`src/rtl/dbg_pkg.sv`:
```
// Shared types for the debug step-clock controller: FSM states and
// the run-mode encodings that come in on the mode switches.
package dbg_pkg;

    typedef enum logic [1:0] {
        IDLE = 2'b00,
        HIGH = 2'b01,
        LOW  = 2'b10,
        HALT = 2'b11
    } state_t;

    localparam logic [1:0] MODE_SINGLE = 2'b00;
    localparam logic [1:0] MODE_BURST  = 2'b01;
    localparam logic [1:0] MODE_RUN    = 2'b10;

    // The unused switch setting 2'b11 behaves exactly like single step,
    // so it is folded into MODE_SINGLE at the moment the mode is latched.
    function automatic logic [1:0] norm_mode(input logic [1:0] m);
        return (m == 2'b11) ? MODE_SINGLE : m;
    endfunction

endpackage

```
`src/rtl/phase_timer.sv`:
```
// Loadable down-counter that times the HIGH and LOW phases of each
// generated step. tc is high while the count sits at zero, which marks
// the last cycle of the phase that was loaded.
module phase_timer #(
    parameter int W = 4
) (
    input  logic         clk,
    input  logic         rst,
    input  logic         load,
    input  logic [W-1:0] load_val,
    output logic         tc
);

    logic [W-1:0] count_q;
    logic [W-1:0] count_d;

    // A load always wins; otherwise count down and park at zero.
    always_comb begin
        count_d = count_q;
        if (load) begin
            count_d = load_val;
        end else if (count_q != '0) begin
            count_d = count_q - 1'b1;
        end
    end

    // Counter register, cleared by the synchronous reset.
    always_ff @(posedge clk) begin
        if (rst) begin
            count_q <= '0;
        end else begin
            count_q <= count_d;
        end
    end

    assign tc = (count_q == '0);

endmodule

```
`src/rtl/step_clk_ctrl.sv`:
```
// Debug clock generator for the board-level CPU: turns debounced key
// pulses into single steps, fixed-length bursts or a free-running clock,
// and halts when the CPU PC reaches a breakpoint address.
module step_clk_ctrl
    import dbg_pkg::*;
#(
    parameter int PC_W       = 5,
    parameter int HIGH_CYC   = 4,
    parameter int RUN_PERIOD = 25000000,
    parameter int BURST_LEN  = 16,
    parameter int CNT_W      = 16
) (
    input  logic             clk,
    input  logic             rst,
    input  logic             stop,
    input  logic             sw_pulse,
    input  logic [1:0]       mode,
    input  logic             bp_en,
    input  logic [PC_W-1:0]  bp_addr,
    input  logic [PC_W-1:0]  pc_in,
    output logic             step_clk,
    output logic             busy,
    output logic             halted_bp,
    output logic [CNT_W-1:0] step_cnt
);

    localparam int PH_W = $clog2(RUN_PERIOD);
    localparam int BC_W = $clog2(BURST_LEN) + 1;

    // Timer load values are "phase length minus one" because the timer
    // flags its last cycle at a count of zero.
    localparam logic [PH_W-1:0] HIGH_LOAD    = PH_W'(HIGH_CYC - 1);
    localparam logic [PH_W-1:0] LOW_SB_LOAD  = PH_W'(HIGH_CYC - 1);
    localparam logic [PH_W-1:0] LOW_RUN_LOAD = PH_W'(RUN_PERIOD - HIGH_CYC - 1);
    localparam logic [BC_W-1:0] BURST_LAST   = BC_W'(BURST_LEN - 1);

    state_t            state_q,     state_d;
    logic [1:0]        mode_r_q,    mode_r_d;
    logic [BC_W-1:0]   burst_cnt_q, burst_cnt_d;
    logic              stop_req_q,  stop_req_d;
    logic              step_clk_q,  step_clk_d;
    logic              busy_q,      busy_d;
    logic              halted_bp_q, halted_bp_d;
    logic [CNT_W-1:0]  step_cnt_q,  step_cnt_d;

    logic              timer_load;
    logic [PH_W-1:0]   timer_val;
    logic              phase_done;
    logic              bp_hit;

    phase_timer #(
        .W (PH_W)
    ) u_phase_timer (
        .clk      (clk),
        .rst      (rst),
        .load     (timer_load),
        .load_val (timer_val),
        .tc       (phase_done)
    );

    // pc_in is only looked at on the final LOW cycle, long after the CPU's
    // rising edge, so its value has settled by then.
    assign bp_hit = bp_en && (pc_in == bp_addr);

    // Next-state logic for the step FSM, its bookkeeping and the registered
    // outputs, all derived from where the FSM is heading next.
    always_comb begin
        state_d     = state_q;
        mode_r_d    = mode_r_q;
        burst_cnt_d = burst_cnt_q;
        stop_req_d  = stop_req_q;
        timer_load  = 1'b0;
        timer_val   = HIGH_LOAD;

        case (state_q)
            IDLE: begin
                if (sw_pulse && !stop) begin
                    mode_r_d    = norm_mode(mode);
                    burst_cnt_d = '0;
                    state_d     = HIGH;
                    timer_load  = 1'b1;
                    timer_val   = HIGH_LOAD;
                end
            end

            HIGH: begin
                if (sw_pulse && (mode_r_q == MODE_RUN)) begin
                    stop_req_d = 1'b1;
                end
                if (phase_done) begin
                    state_d    = LOW;
                    timer_load = 1'b1;
                    timer_val  = (mode_r_q == MODE_RUN) ? LOW_RUN_LOAD : LOW_SB_LOAD;
                end
            end

            LOW: begin
                if (sw_pulse && (mode_r_q == MODE_RUN)) begin
                    stop_req_d = 1'b1;
                end
                if (phase_done) begin
                    if (bp_hit) begin
                        state_d = HALT;
                    end else if (stop) begin
                        state_d = IDLE;
                    end else if (mode_r_q == MODE_BURST) begin
                        if (burst_cnt_q == BURST_LAST) begin
                            state_d = IDLE;
                        end else begin
                            burst_cnt_d = burst_cnt_q + 1'b1;
                            state_d     = HIGH;
                            timer_load  = 1'b1;
                            timer_val   = HIGH_LOAD;
                        end
                    end else if (mode_r_q == MODE_RUN) begin
                        if (stop_req_d) begin
                            state_d = IDLE;
                        end else begin
                            state_d    = HIGH;
                            timer_load = 1'b1;
                            timer_val  = HIGH_LOAD;
                        end
                    end else begin
                        state_d = IDLE;
                    end
                end
            end

            HALT: begin
                if (sw_pulse) begin
                    mode_r_d    = MODE_SINGLE;
                    burst_cnt_d = '0;
                    state_d     = HIGH;
                    timer_load  = 1'b1;
                    timer_val   = HIGH_LOAD;
                end
            end

            default: begin
                state_d = IDLE;
            end
        endcase

        if (state_d == IDLE) begin
            stop_req_d = 1'b0;
        end

        step_clk_d  = (state_d == HIGH);
        busy_d      = (state_d == HIGH) || (state_d == LOW);
        halted_bp_d = (state_d == HALT);

        step_cnt_d = step_cnt_q;
        if ((state_d == HIGH) && (state_q != HIGH) && (step_cnt_q != '1)) begin
            step_cnt_d = step_cnt_q + 1'b1;
        end
    end

    // State and output registers; reset truncates any pulse in progress.
    always_ff @(posedge clk) begin
        if (rst) begin
            state_q     <= IDLE;
            mode_r_q    <= MODE_SINGLE;
            burst_cnt_q <= '0;
            stop_req_q  <= 1'b0;
            step_clk_q  <= 1'b0;
            busy_q      <= 1'b0;
            halted_bp_q <= 1'b0;
            step_cnt_q  <= '0;
        end else begin
            state_q     <= state_d;
            mode_r_q    <= mode_r_d;
            burst_cnt_q <= burst_cnt_d;
            stop_req_q  <= stop_req_d;
            step_clk_q  <= step_clk_d;
            busy_q      <= busy_d;
            halted_bp_q <= halted_bp_d;
            step_cnt_q  <= step_cnt_d;
        end
    end

    assign step_clk  = step_clk_q;
    assign busy      = busy_q;
    assign halted_bp = halted_bp_q;
    assign step_cnt  = step_cnt_q;

endmodule

```
`config.mk`:
```
export PLATFORM = asap7
export DESIGN_NAME = step_clk_ctrl
export DESIGN_NICKNAME = d
export VERILOG_FILES = /design/src/rtl/dbg_pkg.sv /design/src/rtl/phase_timer.sv /design/src/rtl/step_clk_ctrl.sv
export SDC_FILE = /design/constraint.sdc
export NUM_CORES = 1
export LEC_CHECK = 0
export BUFFER_PORTS_ARGS = -buffer_cell BUFx4_ASAP7_75t_R
export CORE_ASPECT_RATIO = 0.8
export CORE_UTILIZATION = 60
export CORNER = WC
export CTS_BUF_LIST = BUFx4_ASAP7_75t_R
export DETAILED_ROUTE_END_ITERATION = 10
export PLACE_DENSITY = 0.83
export SETUP_SLACK_MARGIN = 30.0
export SLEW_MARGIN = 10
export SYNTH_ARGS = -nofsm -noshare
export SYNTH_HDL_FRONTEND = slang
export SYNTH_SLANG_ARGS = --single-unit
```
`constraint.sdc`:
```
# times in ps, capacitances in fF
create_clock -name clk -period 1730 [get_ports clk]
set_input_delay 432.5 -clock clk [delete_from_list [all_inputs] [get_ports clk]]
set_output_delay 432.5 -clock clk [all_outputs]
set_load 10 [all_outputs]
```
==> results by group, run 1 <==
Status
  • Status: complete, no violations

Power
  • Pwr dens: 2450 mW/mm²
  • Leak: 666 nW
  • Worst VDD drop: 0.926 mV

Timing
  • Final hold vios: 0
  • Max Slew Vio Count: 0
  • Min Tclk post-route: 810 ps
  • Hold WS: 82.1 ps
  • Max-slew headroom: 0.307
  • Final period utilization: 0.468
  • Setup TNS: 0 ps
  • Layout Skew: 7.18 ps
  • RSZ-0062 raised after global routing: false
  • Worst-margin pin slew: 222 ps
  • Fmax: 1240 MHz
  • Final setup viols: 0

Drt
  • Top layer in use: M5
  • M4 Wirelength: 81 µm
  • 1st-pass router iterations: 2
  • Vias: 3259
  • M2 wire length: 309 µm
  • Vias per cell: 7.26
  • WL/cell: 1.70 µm
  • DRC violations left: 0
  • Routed wire length: 762 µm
  • Antenna viol nets, final: 0
  • DR iter-0 viols: 73
  • Routed wl M3: 358 µm

Clocking
  • Clock sink count: 54
  • CTS tree: done
  • H-tree depth: 2
  • Setup bufs post-CTS: 0
  • CTS Buf Count: 5
  • Cts hold-fix bufs: 0
  • Clk pin slew, worst setup/hold paths: 45 ps
  • Deepest clock path buffer count: 2
  • PostCTS Resize Cnt: 0
  • Clk root buf: BUFx4
  • Clock Latency Late Sink: 87 ps

Placement
  • Port bufs: 35
  • Placed insts: 441
  • HPWL after detailed placement: 563 µm
  • RePlAce Congestion: 0.542

Layout
  • Core Util, Final: 0.685
  • Fin cells: 449
  • Seq. cell area: 15.7 µm²
  • Number of antenna diodes: 0
  • Share of cells above drive strength 1: 0.354
  • Area delta synth->final: 11.0%
  • Nets@finish: 409
  • Multi-input gate area: 25.9 µm²
  • # fillers: 404

Synth
  • Cell Area, Synth: 44.9 µm²
  • Top_reg_cell synth: DFFHQNx1
  • Synth Register Bits: 54
  • Post-Synthesis Cells: 362
  • Synth unique cells: 32
  • Async set or reset register ratio after synthesis: 0
  • Syn. warnings: 1
  • Mean area per synthesized cell: 0.124 µm²
  • Syn_nets: 379
  • Sequential share of the synthesized area: 0.351

Min path
  • Hold path cells: 1
  • Hold Path Class: register to register
  • Hold EP: burst_cnt_q[4]
  • Hold path start: burst_cnt_q[4]

Floorplanning
  • Chip Width: 11.7 µm
  • IO Pins: 36
  • Site row count: 28
  • Core box area: 72.7 µm²
  • Die height: 9.73 µm
  • Die area: 114 µm²
  • Initial core utilization: 0.617

Setup path
  • Worst Path Required: 1794 ps
  • RR Startpoint: u_phase_timer.count_q[1]
  • CP top delay family: buffers and inverters
  • Reg2reg path depth: 7
  • Worst R2R Setup Slack: 1089 ps
  • Kind of critical path: input pin to register
  • Startpoint Class: input pin
  • Highest-delay cell along the critical path: BUFx2
  • Critical Path Sink Type: register
  • Critical path fanouts, max: 33
  • Data arrival, critical path: 874 ps
  • Max incr delay on CP: 115 ps
  • CP Buf/Inv Count: 3
  • Crit-path cells: BUFx4, INVx1, OA222x2, AND4x2, NOR2x1, OAI21x1, BUFx2, AO21x1, AND3x2
  • Reg-to-Reg End: u_phase_timer.count_q[20]

GRT
  • Number of global-route vias before repair: 2930
  • Global route overflow: 0
  • Overall Global Routing Usage: 0.0827
  • First-pass GRT wire length: 1.27 mm
  • Pin count of the biggest net entering global routing: 34

Flow run
  • Max_cap viols: 0
where the power goes:
| part | internal, W | switching (W) | leakage (nW) |
|---|---|---|---|
| Clock | 0.00000487 | 0.00000968 | 12.5 |
| Combinational | 0.0000357 | 0.0000274 | 513 |
| Sequential | 0.0000382 | 0.00000546 | 140 |
cells in the final DEF (no fill, tap or decap), types with 10 or more instances in the layout:
cell type  instances
AND2x2            25
NOR2x1            17
AND4x1            17
OA21x2            26
AND4x2            10
DFFHQNx1          54
NAND2x1           18
INVx1             44
AND3x1            39
XNOR2x2           21
AO21x1            25
BUFx4             40
per-layer routing:
| metal | global-route usage | vias up |
|---|---|---|
| M5 | 0.0174 | 0 |
| M6 | 0 | 0 |
| M7 | 0 | - |
| M4 | 0.0248 | 21 |
| M1 | - | 1319 |
| M2 | 0.203 | 1727 |
| M3 | 0.157 | 192 |
registers in the layout (all words and copies together), names as in the netlist:
signal and cells:
busy 1, burst_cnt_q 5, step_cnt 16, u_phase_timer.count_q 25, mode_r_q 2, state_q 2, step_clk 1, stop_req_q 1
halted_bp 1
area by class of cell:
class | instances | share of cell area
inverter | 45 | 0.0398
sequential | 54 | 0.316
timing repair buffer | 37 | 0.0747
clock buffer | 5 | 0.0102
multi-input combinational | 249 | 0.521
tap | 56 | 0.0328
clock inverter | 3 | 0.00527
worst reg2reg max path, delay by kind of cell (launching register included):
| family | cells | stage delay [ps] |
|---|---|---|
| compound gates | 3 | 216 |
| flops | 1 | 109 |
| simple gates | 4 | 296 |
through the flow:
stage | total power, W | area, µm² | setup WS, ps
global placement | 0.000108 | 49.0 | 832
CTS | 0.000122 | 49.8 | 923
floorplan | 0.000103 | 44.9 | 933
finish | 0.000122 | 49.8 | 920
detailed placement | 0.000108 | 49.0 | 827
global route | 0.000126 | 49.8 | 911
cells by family (layout without fill, tap and decap cells):
kind of cell              count (synthesis)  after routing  synth area share
DFF                                      54             54             0.351
AOI/OAI and AO/OA                        70             70             0.164
and+or+nand+nor                         158            158             0.339
xor gates and xnor gates                 21             21            0.0751
buffers and inverters                    59             90            0.0708
synth_stat cells, types with 2 or more instances:
| cell | number | area [µm²] |
|---|---|---|
| DFFHQNx1 | 54 | 15.7 |
| OR4x2 | 2 | 0.233 |
| OA21x2 | 26 | 2.65 |
| AND3x2 | 3 | 0.306 |
| OR4x1 | 5 | 0.510 |
| BUFx2 | 12 | 0.875 |
| NOR2x1 | 17 | 1.49 |
| OR3x1 | 6 | 0.525 |
| OR5x1 | 2 | 0.233 |
| AOI21x1 | 9 | 1.05 |
| NAND2x1 | 18 | 1.57 |
| AND5x1 | 9 | 1.05 |
| AND3x1 | 39 | 3.41 |
| AND4x1 | 17 | 1.74 |
| AND4x2 | 10 | 1.17 |
| OA211x2 | 2 | 0.233 |
| INVx1 | 44 | 1.92 |
| AO21x1 | 25 | 2.19 |
| OAI21x1 | 2 | 0.233 |
| NAND3x1 | 2 | 0.321 |
| AOI211x1 | 3 | 0.525 |
| XNOR2x2 | 21 | 3.37 |
| AND2x2 | 25 | 2.19 |
worst max-delay path by stage:
stage,endpoint,from,slack [ps],cells after the start
6_report,step_cnt[14],bp_addr[3],920,9
3_3_place_gp,busy,pc_in[2],832,9
3_5_place_dp,busy,bp_addr[3],827,9
2_1_floorplan,u_phase_timer.count_q[11],bp_addr[4],933,8
4_1_cts,busy,bp_addr[3],923,9
5_1_grt,step_cnt[14],bp_addr[3],911,9
No activity file was read; power rests on OpenSTA's default activity.
==> run 2, diff against run 1 <==
Settings changed: ABC_AREA from default to 1, CORE_UTILIZATION 60 to 55, PLACE_DENSITY 0.83 to 0.79.
Clock period 1730 ps to 650 ps, I/O delays scaled along.
==> run 2 against run 1 <==
Net effect: die area is 18% higher; area after synthesis is 12% higher; largest power group unchanged; register-to-register slack worse by 1000 ps; global-route usage is 0.88 points lower; clock skew is 0.81 ps lower; power grew to 3.8 times the previous value; clock power grew to 2.6 times the previous value; largest cell class unchanged; worst setup slack worse by 850 ps.
==> results by group, run 2 <==
Synth
  • Share of the synthesized area in the top cell type: 0.312 (was 0.351)
  • Largest family of logic cells by synthesized area: simple AND/OR/NAND/NOR gates (unchanged)
  • Most common cell in the netlist: NOR2x1 (was DFFHQNx1)
  • Synth unique cells: 32 (unchanged)
  • Simple-Gate Fraction of Synth Area: 0.346 (was 0.339)
  • Syn_nets: 417 (was 379)
  • Xor/xnor cell area share of the yosys netlist: 0.105 (was 0.0751)
  • Sequential share of the synthesized area: 0.312 (was 0.351)
  • Yosys top cell by area: DFFHQNx1 (unchanged)
  • Synth Register Bits: 54 (unchanged)
  • Post-synthesis compound-gate area fraction: 0.162 (was 0.164)
  • Post-Synthesis Cells: 400 (was 362)
  • Top_reg_cell synth: DFFHQNx1 (unchanged)
  • Async set or reset register ratio after synthesis: 0 (unchanged)
  • Most frequent cells after synthesis: NOR2x1 (61), DFFHQNx1 (54), INVx1 (50), NAND2x1 (41), AOI21x1 (33) (was DFFHQNx1 (54), INVx1 (44), AND3x1 (39), OA21x2 (26))
  • Syn. warnings: 1 (unchanged)
  • Cell Area, Synth: 50.4 µm² (was 44.9 µm²)
  • Synth top area cells: DFFHQNx1 (31%), NOR2x1 (11%), AOI21x1 (7.6%) (was DFFHQNx1 (35%), AND3x1 (7.6%), XNOR2x2 (7.5%))
  • Mean area per synthesized cell: 0.126 µm² (was 0.124 µm²)
  • Adder-cell share of the synthesized area: 0 (unchanged)

Setup path
  • Critical Path Source: u_phase_timer.count_q[12] (was bp_addr[3])
  • Kind of critical path: register to register (was input pin to register)
  • Worst Path Required: 716 ps (was 1794 ps)
  • Startpoint Class: register (was input pin)
  • Critical path fanouts, max: 16 (was 33)
  • RR Startpoint: u_phase_timer.count_q[12] (was u_phase_timer.count_q[1])
  • Critical Path Sink Type: register (unchanged)
  • Worst R2R Setup Slack: 74 ps (was 1089 ps)
  • Data arrival, critical path: 641 ps (was 874 ps)

Clocking
  • Clock sink count: 54 (unchanged)
  • Cts hold-fix bufs: 0 (unchanged)
  • Clk pin slew, worst setup/hold paths: 47 ps (was 45 ps)
  • PostCTS Resize Cnt: 0 (unchanged)
  • CTS Buf Count: 5 (unchanged)
  • Setup bufs post-CTS: 0 (unchanged)
  • Clock Latency Late Sink: 87 ps (about the same)
  • H-tree depth: 2 (unchanged)
  • Deepest clock path buffer count: 2 (unchanged)
  • Clk root buf: BUFx4 (unchanged)
  • CTS tree: done (unchanged)

Placement
  • RePlAce Congestion: 0.514 (was 0.542)
  • Port bufs: 35 (unchanged)
  • Post-DP Area: 54.7 µm² (was 49.0 µm²)
  • HPWL after detailed placement: 591 µm (was 563 µm)
  • Placed insts: 487 (was 441)

Layout
  • Max reg flops: 25 (unchanged)
  • Design area: 55.4 µm² (was 49.8 µm²)
  • Share of cells above drive strength 1: 0.279 (was 0.354)
  • Most flops, register: u_phase_timer.count_q (unchanged)
  • Area delta synth->final: 9.91% (was 11.0%)
  • Most frequent cells in the layout: NOR2x1 (61), DFFHQNx1 (54), INVx1 (50), NAND2x1 (41), BUFx4 (40) (was DFFHQNx1 (54), INVx1 (44), BUFx4 (40), AND3x1 (39), OA21x2 (26))
  • Fin cells: 495 (was 449)
  • Number of antenna diodes: 0 (unchanged)
  • # fillers: 495 (was 404)
  • Nets@finish: 449 (was 409)
  • Most common cell after layout, fill and taps aside: NOR2x1 (was DFFHQNx1)

Timing
  • Setup TNS: 0 ps (unchanged)
  • RSZ-0062 raised after global routing: false (unchanged)
  • Min Tclk post-route: 576 ps
  • Layout Skew: 6.37 ps (was 7.18 ps)
  • Final hold vios: 0 (unchanged)
  • Final setup viols: 0 (unchanged)
  • Worst-margin pin slew: 234 ps (was 222 ps)
  • Max Slew Vio Count: 0 (unchanged)
  • Fmax: 1740 MHz
  • Max-slew headroom: 0.270 (was 0.307)
  • Final period utilization: 0.885

GRT
  • Overall Global Routing Usage: 0.0739 (was 0.0827)
  • Number of global-route vias before repair: 3127 (was 2930)
  • Pin count of the biggest net entering global routing: 22 (was 34)
  • First-pass GRT wire length: 1.32 mm (was 1.27 mm)
  • Global route overflow: 0 (unchanged)

Floorplanning
  • Die area: 134 µm² (was 114 µm²)
  • IO Pins: 36 (unchanged)
  • Chip Width: 12.7 µm (was 11.7 µm)
  • Initial core utilization: 0.567 (was 0.617)
  • Core box area: 89.0 µm² (was 72.7 µm²)
  • Site row count: 31 (was 28)
  • Die height: 10.6 µm (was 9.73 µm)

Drt
  • WL/cell: 1.57 µm (was 1.70 µm)
  • DR iter-0 viols: 21 (was 73)
  • DRC violations left: 0 (unchanged)
  • Routed wire length: 778 µm (was 762 µm)
  • Vias per cell: 6.39 (was 7.26)
  • 1st-pass router iterations: 2 (unchanged)
  • Antenna viol nets, final: 0 (unchanged)
  • Vias: 3162 (was 3259)

Power
  • Pwr dens: 8460 mW/mm² (was 2450 mW/mm²)
  • Leak: 659 nW (was 666 nW)
  • Worst VDD drop: 5.00 mV (was 0.926 mV)

Min path
  • Hold path start: stop_req_q (was burst_cnt_q[4])
  • Hold Path Class: register to register (unchanged)

Status
  • Status: complete, no violations (unchanged)

Flow run
  • Max_cap viols: 0 (unchanged)
## run 2: cell count changes in the layout (fill, tap and decap cells not counted), sizes merged, moves of 14 or more
cell | before | now
XOR2 | 0 | 17
AO21 | 25 | 11
OA21 | 26 | 9
AND4 | 27 | 8
AND3 | 42 | 17
OAI21 | 2 | 16
NAND2 | 18 | 48
AND2 | 25 | 9
NOR2 | 17 | 65
AOI21 | 9 | 33
## run 2: report_power, final
group          internal (W)  switching, W
logic              0.000129      0.000161
registers          0.000117     0.0000240
clock network     0.0000124     0.0000250
total              0.000258      0.000210
## run 2: metal layers
layer,GRT usage,wire length [µm],up-vias
M1,-,-,1332
M2,0.166,329,1693
M3,0.153,385,106
M4,0.0239,46,31
M5,0.0140,17,0
M6,0,0,0
M7,0,0,-
## run 2: cell families (layout without fill, tap and decap cells)
family / Yosys count / after routing
AO/OA/AOI/OAI: 73 / 73
XOR/XNOR: 33 / 33
flip-flops: 54 / 54
AND/OR/NAND/NOR: 172 / 172
buffers and inverters: 68 / 101
## run 2: cell type report
class,count,area (µm²),share of cell area
Tap cell,62,1.81,0.0326
Multi-Input combinational cell,278,30.9,0.557
Clock inverter,3,0.204,0.00368
Sequential cell,54,15.7,0.284
Inverter,55,2.49,0.0450
Clock buffer,5,0.510,0.00920
Timing Repair Buffer,38,3.81,0.0686
## run 2: worst max-delay path, cell delays in order, from the launching register on
cell      delay, ps
DFFHQNx1        116
NAND2x1          39
NOR2x1           29
NAND2x2          30
NOR2x1           28
NAND2x1          28
NOR2x1           33
AOI21x1          32
NAND2x2          26
INVx3            19
OAI21x1          27
NOR2x2           75
NOR2x1           50
NOR2x2           20
## run 2: final timing paths
kind,depth (start not counted),to
worst max-delay path,13,step_cnt[7]
worst max register to register,13,step_cnt[7]
worst min-delay path,1,stop_req_q
worst min register to register,1,stop_req_q
## run 2: metrics by stage
| stage | util | hold slack, ps | total power [W] | setup WS [ps] |
|---|---|---|---|---|
| after global placement | 0.615 | 86.3 | 0.000431 | 42.5 |
| final | 0.623 | 85.8 | 0.000469 | 74.5 |
| after detailed placement | 0.615 | 88.2 | 0.000435 | 33.4 |
| after CTS | 0.623 | 88.3 | 0.000471 | 72.4 |
| after floorplan | - | 80.5 | 0.000410 | 104 |
| after global routing | 0.623 | 90.6 | 0.000486 | 49.3 |
==> run 3, diff against run 2 <==
Settings changed: CORE_ASPECT_RATIO 0.8 to default.
==> run 3 against run 2 <==
Net effect: highest routed layer unchanged; combinational power about the same; register-to-register slack worse by 3 ps; worst hold slack worse by 0.72 ps; sequential cell count unchanged; via count down 0.54%; utilization about the same; clock skew down 0.074 ps; critical path type unchanged; non-clock buffer count up 2; global-route usage about the same.
==> results by group, run 3 (synthesis gave the netlist of run 2 again) <==
Layout
  • Most flops, register: u_phase_timer.count_q (unchanged)
  • Multi-input gate area: 30.9 µm² (unchanged)
  • Max reg flops: 25 (unchanged)
  • Design area: 55.9 µm² (was 55.4 µm²)
  • Number of antenna diodes: 0 (unchanged)
  • Share of cells above drive strength 1: 0.283 (was 0.279)
  • Area delta synth->final: 10.8% (was 9.91%)
  • Core Util, Final: 0.622 (was 0.623)
  • Nets@finish: 451 (was 449)
  • Seq. cell area: 15.7 µm² (unchanged)
  • # fillers: 496 (was 495)
  • Most frequent cells in the layout: NOR2x1 (61), DFFHQNx1 (54), INVx1 (50), NAND2x1 (41), BUFx4 (40) (unchanged)
  • Most common cell after layout, fill and taps aside: NOR2x1 (unchanged)

Setup path
  • CP Buf/Inv Count: 1 (unchanged)
  • Data arrival, critical path: 658 ps (was 641 ps)
  • Max incr delay on CP: 111 ps (was 116 ps)
  • Crit-path cells: NAND2x1, NOR2x1, NAND2x1, NOR2x1, NAND2x1, NOR2x1, NAND2x1, NAND3x1, OAI21x1, INVx1, OAI21x1, NOR2x1 (was NAND2x1, NOR2x1, NAND2x2, NOR2x1, NAND2x1, NOR2x1, AOI21x1, NAND2x2, INVx3, OAI21x1, NOR2x2, NOR2x1, NOR2x2)
  • Startpoint Class: register (unchanged)
  • Reg2reg path depth: 12 (was 13)
  • Highest-delay cell along the critical path: OAI21x1 (was DFFHQNx1)
  • Worst R2R Setup Slack: 72 ps (was 74 ps)
  • CP top delay family: simple AND/OR/NAND/NOR gates (unchanged)
  • Critical Path Sink Type: register (unchanged)
  • Kind of critical path: register to register (unchanged)
  • CP Depth: 12 (was 13)
  • Critical path fanouts, max: 13 (was 16)
  • Worst Path Required: 729 ps (was 716 ps)
  • RR Startpoint: u_phase_timer.count_q[18] (was u_phase_timer.count_q[12])
  • Critical Path Source: u_phase_timer.count_q[18] (was u_phase_timer.count_q[12])

GRT
  • Most Crowded Layer GR: M2 (unchanged)
  • M4 usage in global routing: 0.0199 (was 0.0239)
  • First-pass GRT wire length: 1.33 mm (was 1.32 mm)
  • M2 usage: 0.167 (was 0.166)
  • Number of global-route vias before repair: 3115 (was 3127)
  • Global route overflow: 0 (unchanged)
  • Overall Global Routing Usage: 0.0741 (was 0.0739)
  • Routing usage on M3: 0.154 (was 0.153)
  • Pin count of the biggest net entering global routing: 22 (unchanged)

Status
  • Status: complete, no violations (unchanged)

Clocking
  • CTS tree: done (unchanged)
  • Clock sink count: 54 (unchanged)
  • Setup bufs post-CTS: 0 (unchanged)
  • Clk root buf: BUFx4 (unchanged)
  • CTS Buf Count: 5 (unchanged)
  • Cts hold-fix bufs: 0 (unchanged)
  • Deepest clock path buffer count: 2 (unchanged)
  • Clk pin slew, worst setup/hold paths: 46 ps (was 47 ps)
  • PostCTS Resize Cnt: 0 (unchanged)
  • H-tree depth: 2 (unchanged)
  • Clock Latency Late Sink: 87 ps (about the same)

Timing
  • Final WS setup: 71.6 ps (was 74.5 ps)
  • Final setup viols: 0 (unchanged)
  • Layout Skew: 6.30 ps (was 6.37 ps)
  • Final period utilization: 0.890 (was 0.885)
  • Max-slew headroom: 0.260 (was 0.270)
  • Fmax: 1730 MHz (was 1740 MHz)
  • Setup TNS: 0 ps (unchanged)
  • Min Tclk post-route: 578 ps (was 576 ps)
  • Worst-margin pin slew: 237 ps (was 234 ps)
  • Hold WS: 85.1 ps (was 85.8 ps)
  • RSZ-0062 raised after global routing: false (unchanged)
  • Final hold vios: 0 (unchanged)
  • Max Slew Vio Count: 0 (unchanged)

Drt
  • M2 wire length: 311 µm (was 329 µm)
  • DR iter-0 viols: 22 (was 21)
  • M4 Wirelength: 39 µm (was 46 µm)
  • WL/cell: 1.51 µm (was 1.57 µm)
  • Routed wire length: 763 µm (was 778 µm)
  • Vias: 3145 (was 3162)
  • DRC violations left: 0 (unchanged)
  • Routed wl M3: 388 µm (was 385 µm)
  • Antenna viol nets, final: 0 (unchanged)
  • Vias per cell: 6.23 (was 6.39)
  • 1st-pass router iterations: 4 (was 2)

Power
  • Int Power: 0.000260 W (was 0.000258 W)
  • Leak: 664 nW (was 659 nW)
  • Seq pwr share: 0.300 (was 0.301)
  • Gate power share: 0.618 (was 0.619)
  • Pwr dens: 8410 mW/mm² (was 8460 mW/mm²)
  • Worst VDD drop: 3.65 mV (was 5.00 mV)
  • Net Sw Frac: 0.447 (was 0.448)
  • NetSw: 0.000210 W (about the same)
  • Clock Power Share: 0.082 (was 0.080)

Floorplanning
  • Site row count: 35 (was 31)
  • Core box area: 89.8 µm² (was 89.0 µm²)
  • IO Pins: 36 (unchanged)
  • Die area: 134 µm² (about the same)
  • Chip Width: 11.6 µm (was 12.7 µm)
  • Initial core utilization: 0.562 (was 0.567)
  • Die height: 11.6 µm (was 10.6 µm)

Placement
  • RePlAce Congestion: 0.554 (was 0.514)
  • Post-DP Area: 55.1 µm² (was 54.7 µm²)
  • Port bufs: 35 (unchanged)
  • HPWL after detailed placement: 590 µm (was 591 µm)
  • Worst slack, placed: 63.4 ps (was 33.4 ps)

Min path
  • Hold path cells: 1 (unchanged)
  • Hold path start: stop_req_q (unchanged)
  • Hold Path Class: register to register (unchanged)

Flow run
  • Max_cap viols: 0 (unchanged)
[run 3: cell types whose count changed in the layout (fill, tap and decap cells not counted)]
| cell | change |
|---|---|
| INVx6 | +1 |
| BUFx3 | +2 |
| INVx3 | -1 |
[run 3: worst paths after layout]
check                                                  to
worst max register to register  u_phase_timer.count_q[14]
worst min-delay path                           stop_req_q
worst max-delay path            u_phase_timer.count_q[14]
worst min register to register                 stop_req_q
[run 3: cell type report]
type                       instances  share of cell area
tap                               70              0.0365
multi-input combinational        278               0.552
timing repair buffer              40              0.0712
clock buffer                       5             0.00913
sequential                        54               0.282
inverter                          55              0.0446
clock inverter                     3             0.00443
[run 3: per-stage QoR]
stage	instances	power (W)
after floorplan	400	0.000410
after global placement	497	0.000434
after detailed placement	497	0.000436
after CTS	505	0.000472
after global routing	505	0.000489
final	505	0.000470
[run 3: worst reg2reg max path, delay by kind of cell, from the launching register on]
kind / cells / stage delay, ps
AOI/OAI and AO/OA: 2 / 137
buffers and inverters: 1 / 22
DFF: 1 / 110
and+or+nand+nor: 9 / 303
[run 3: routing by layer]
| layer | vias to the layer above | share of wire |
|---|---|---|
| M1 | 1336 | - |
| M2 | 1681 | 0.41 |
| M3 | 99 | 0.51 |
| M4 | 29 | 0.051 |
| M5 | 0 | 0.031 |
| M6 | 0 | 0 |
| M7 | - | 0 |
[run 3: power groups by stage]
stage | clock network (W) | logic (W) | registers (W)
after global placement | 0 | 0.000289 | 0.000145
after CTS | 0.0000389 | 0.000292 | 0.000141
after floorplan | 0 | 0.000268 | 0.000142
final | 0.0000385 | 0.000291 | 0.000141
after global routing | 0.0000411 | 0.000305 | 0.000143
after detailed placement | 0 | 0.000291 | 0.000145
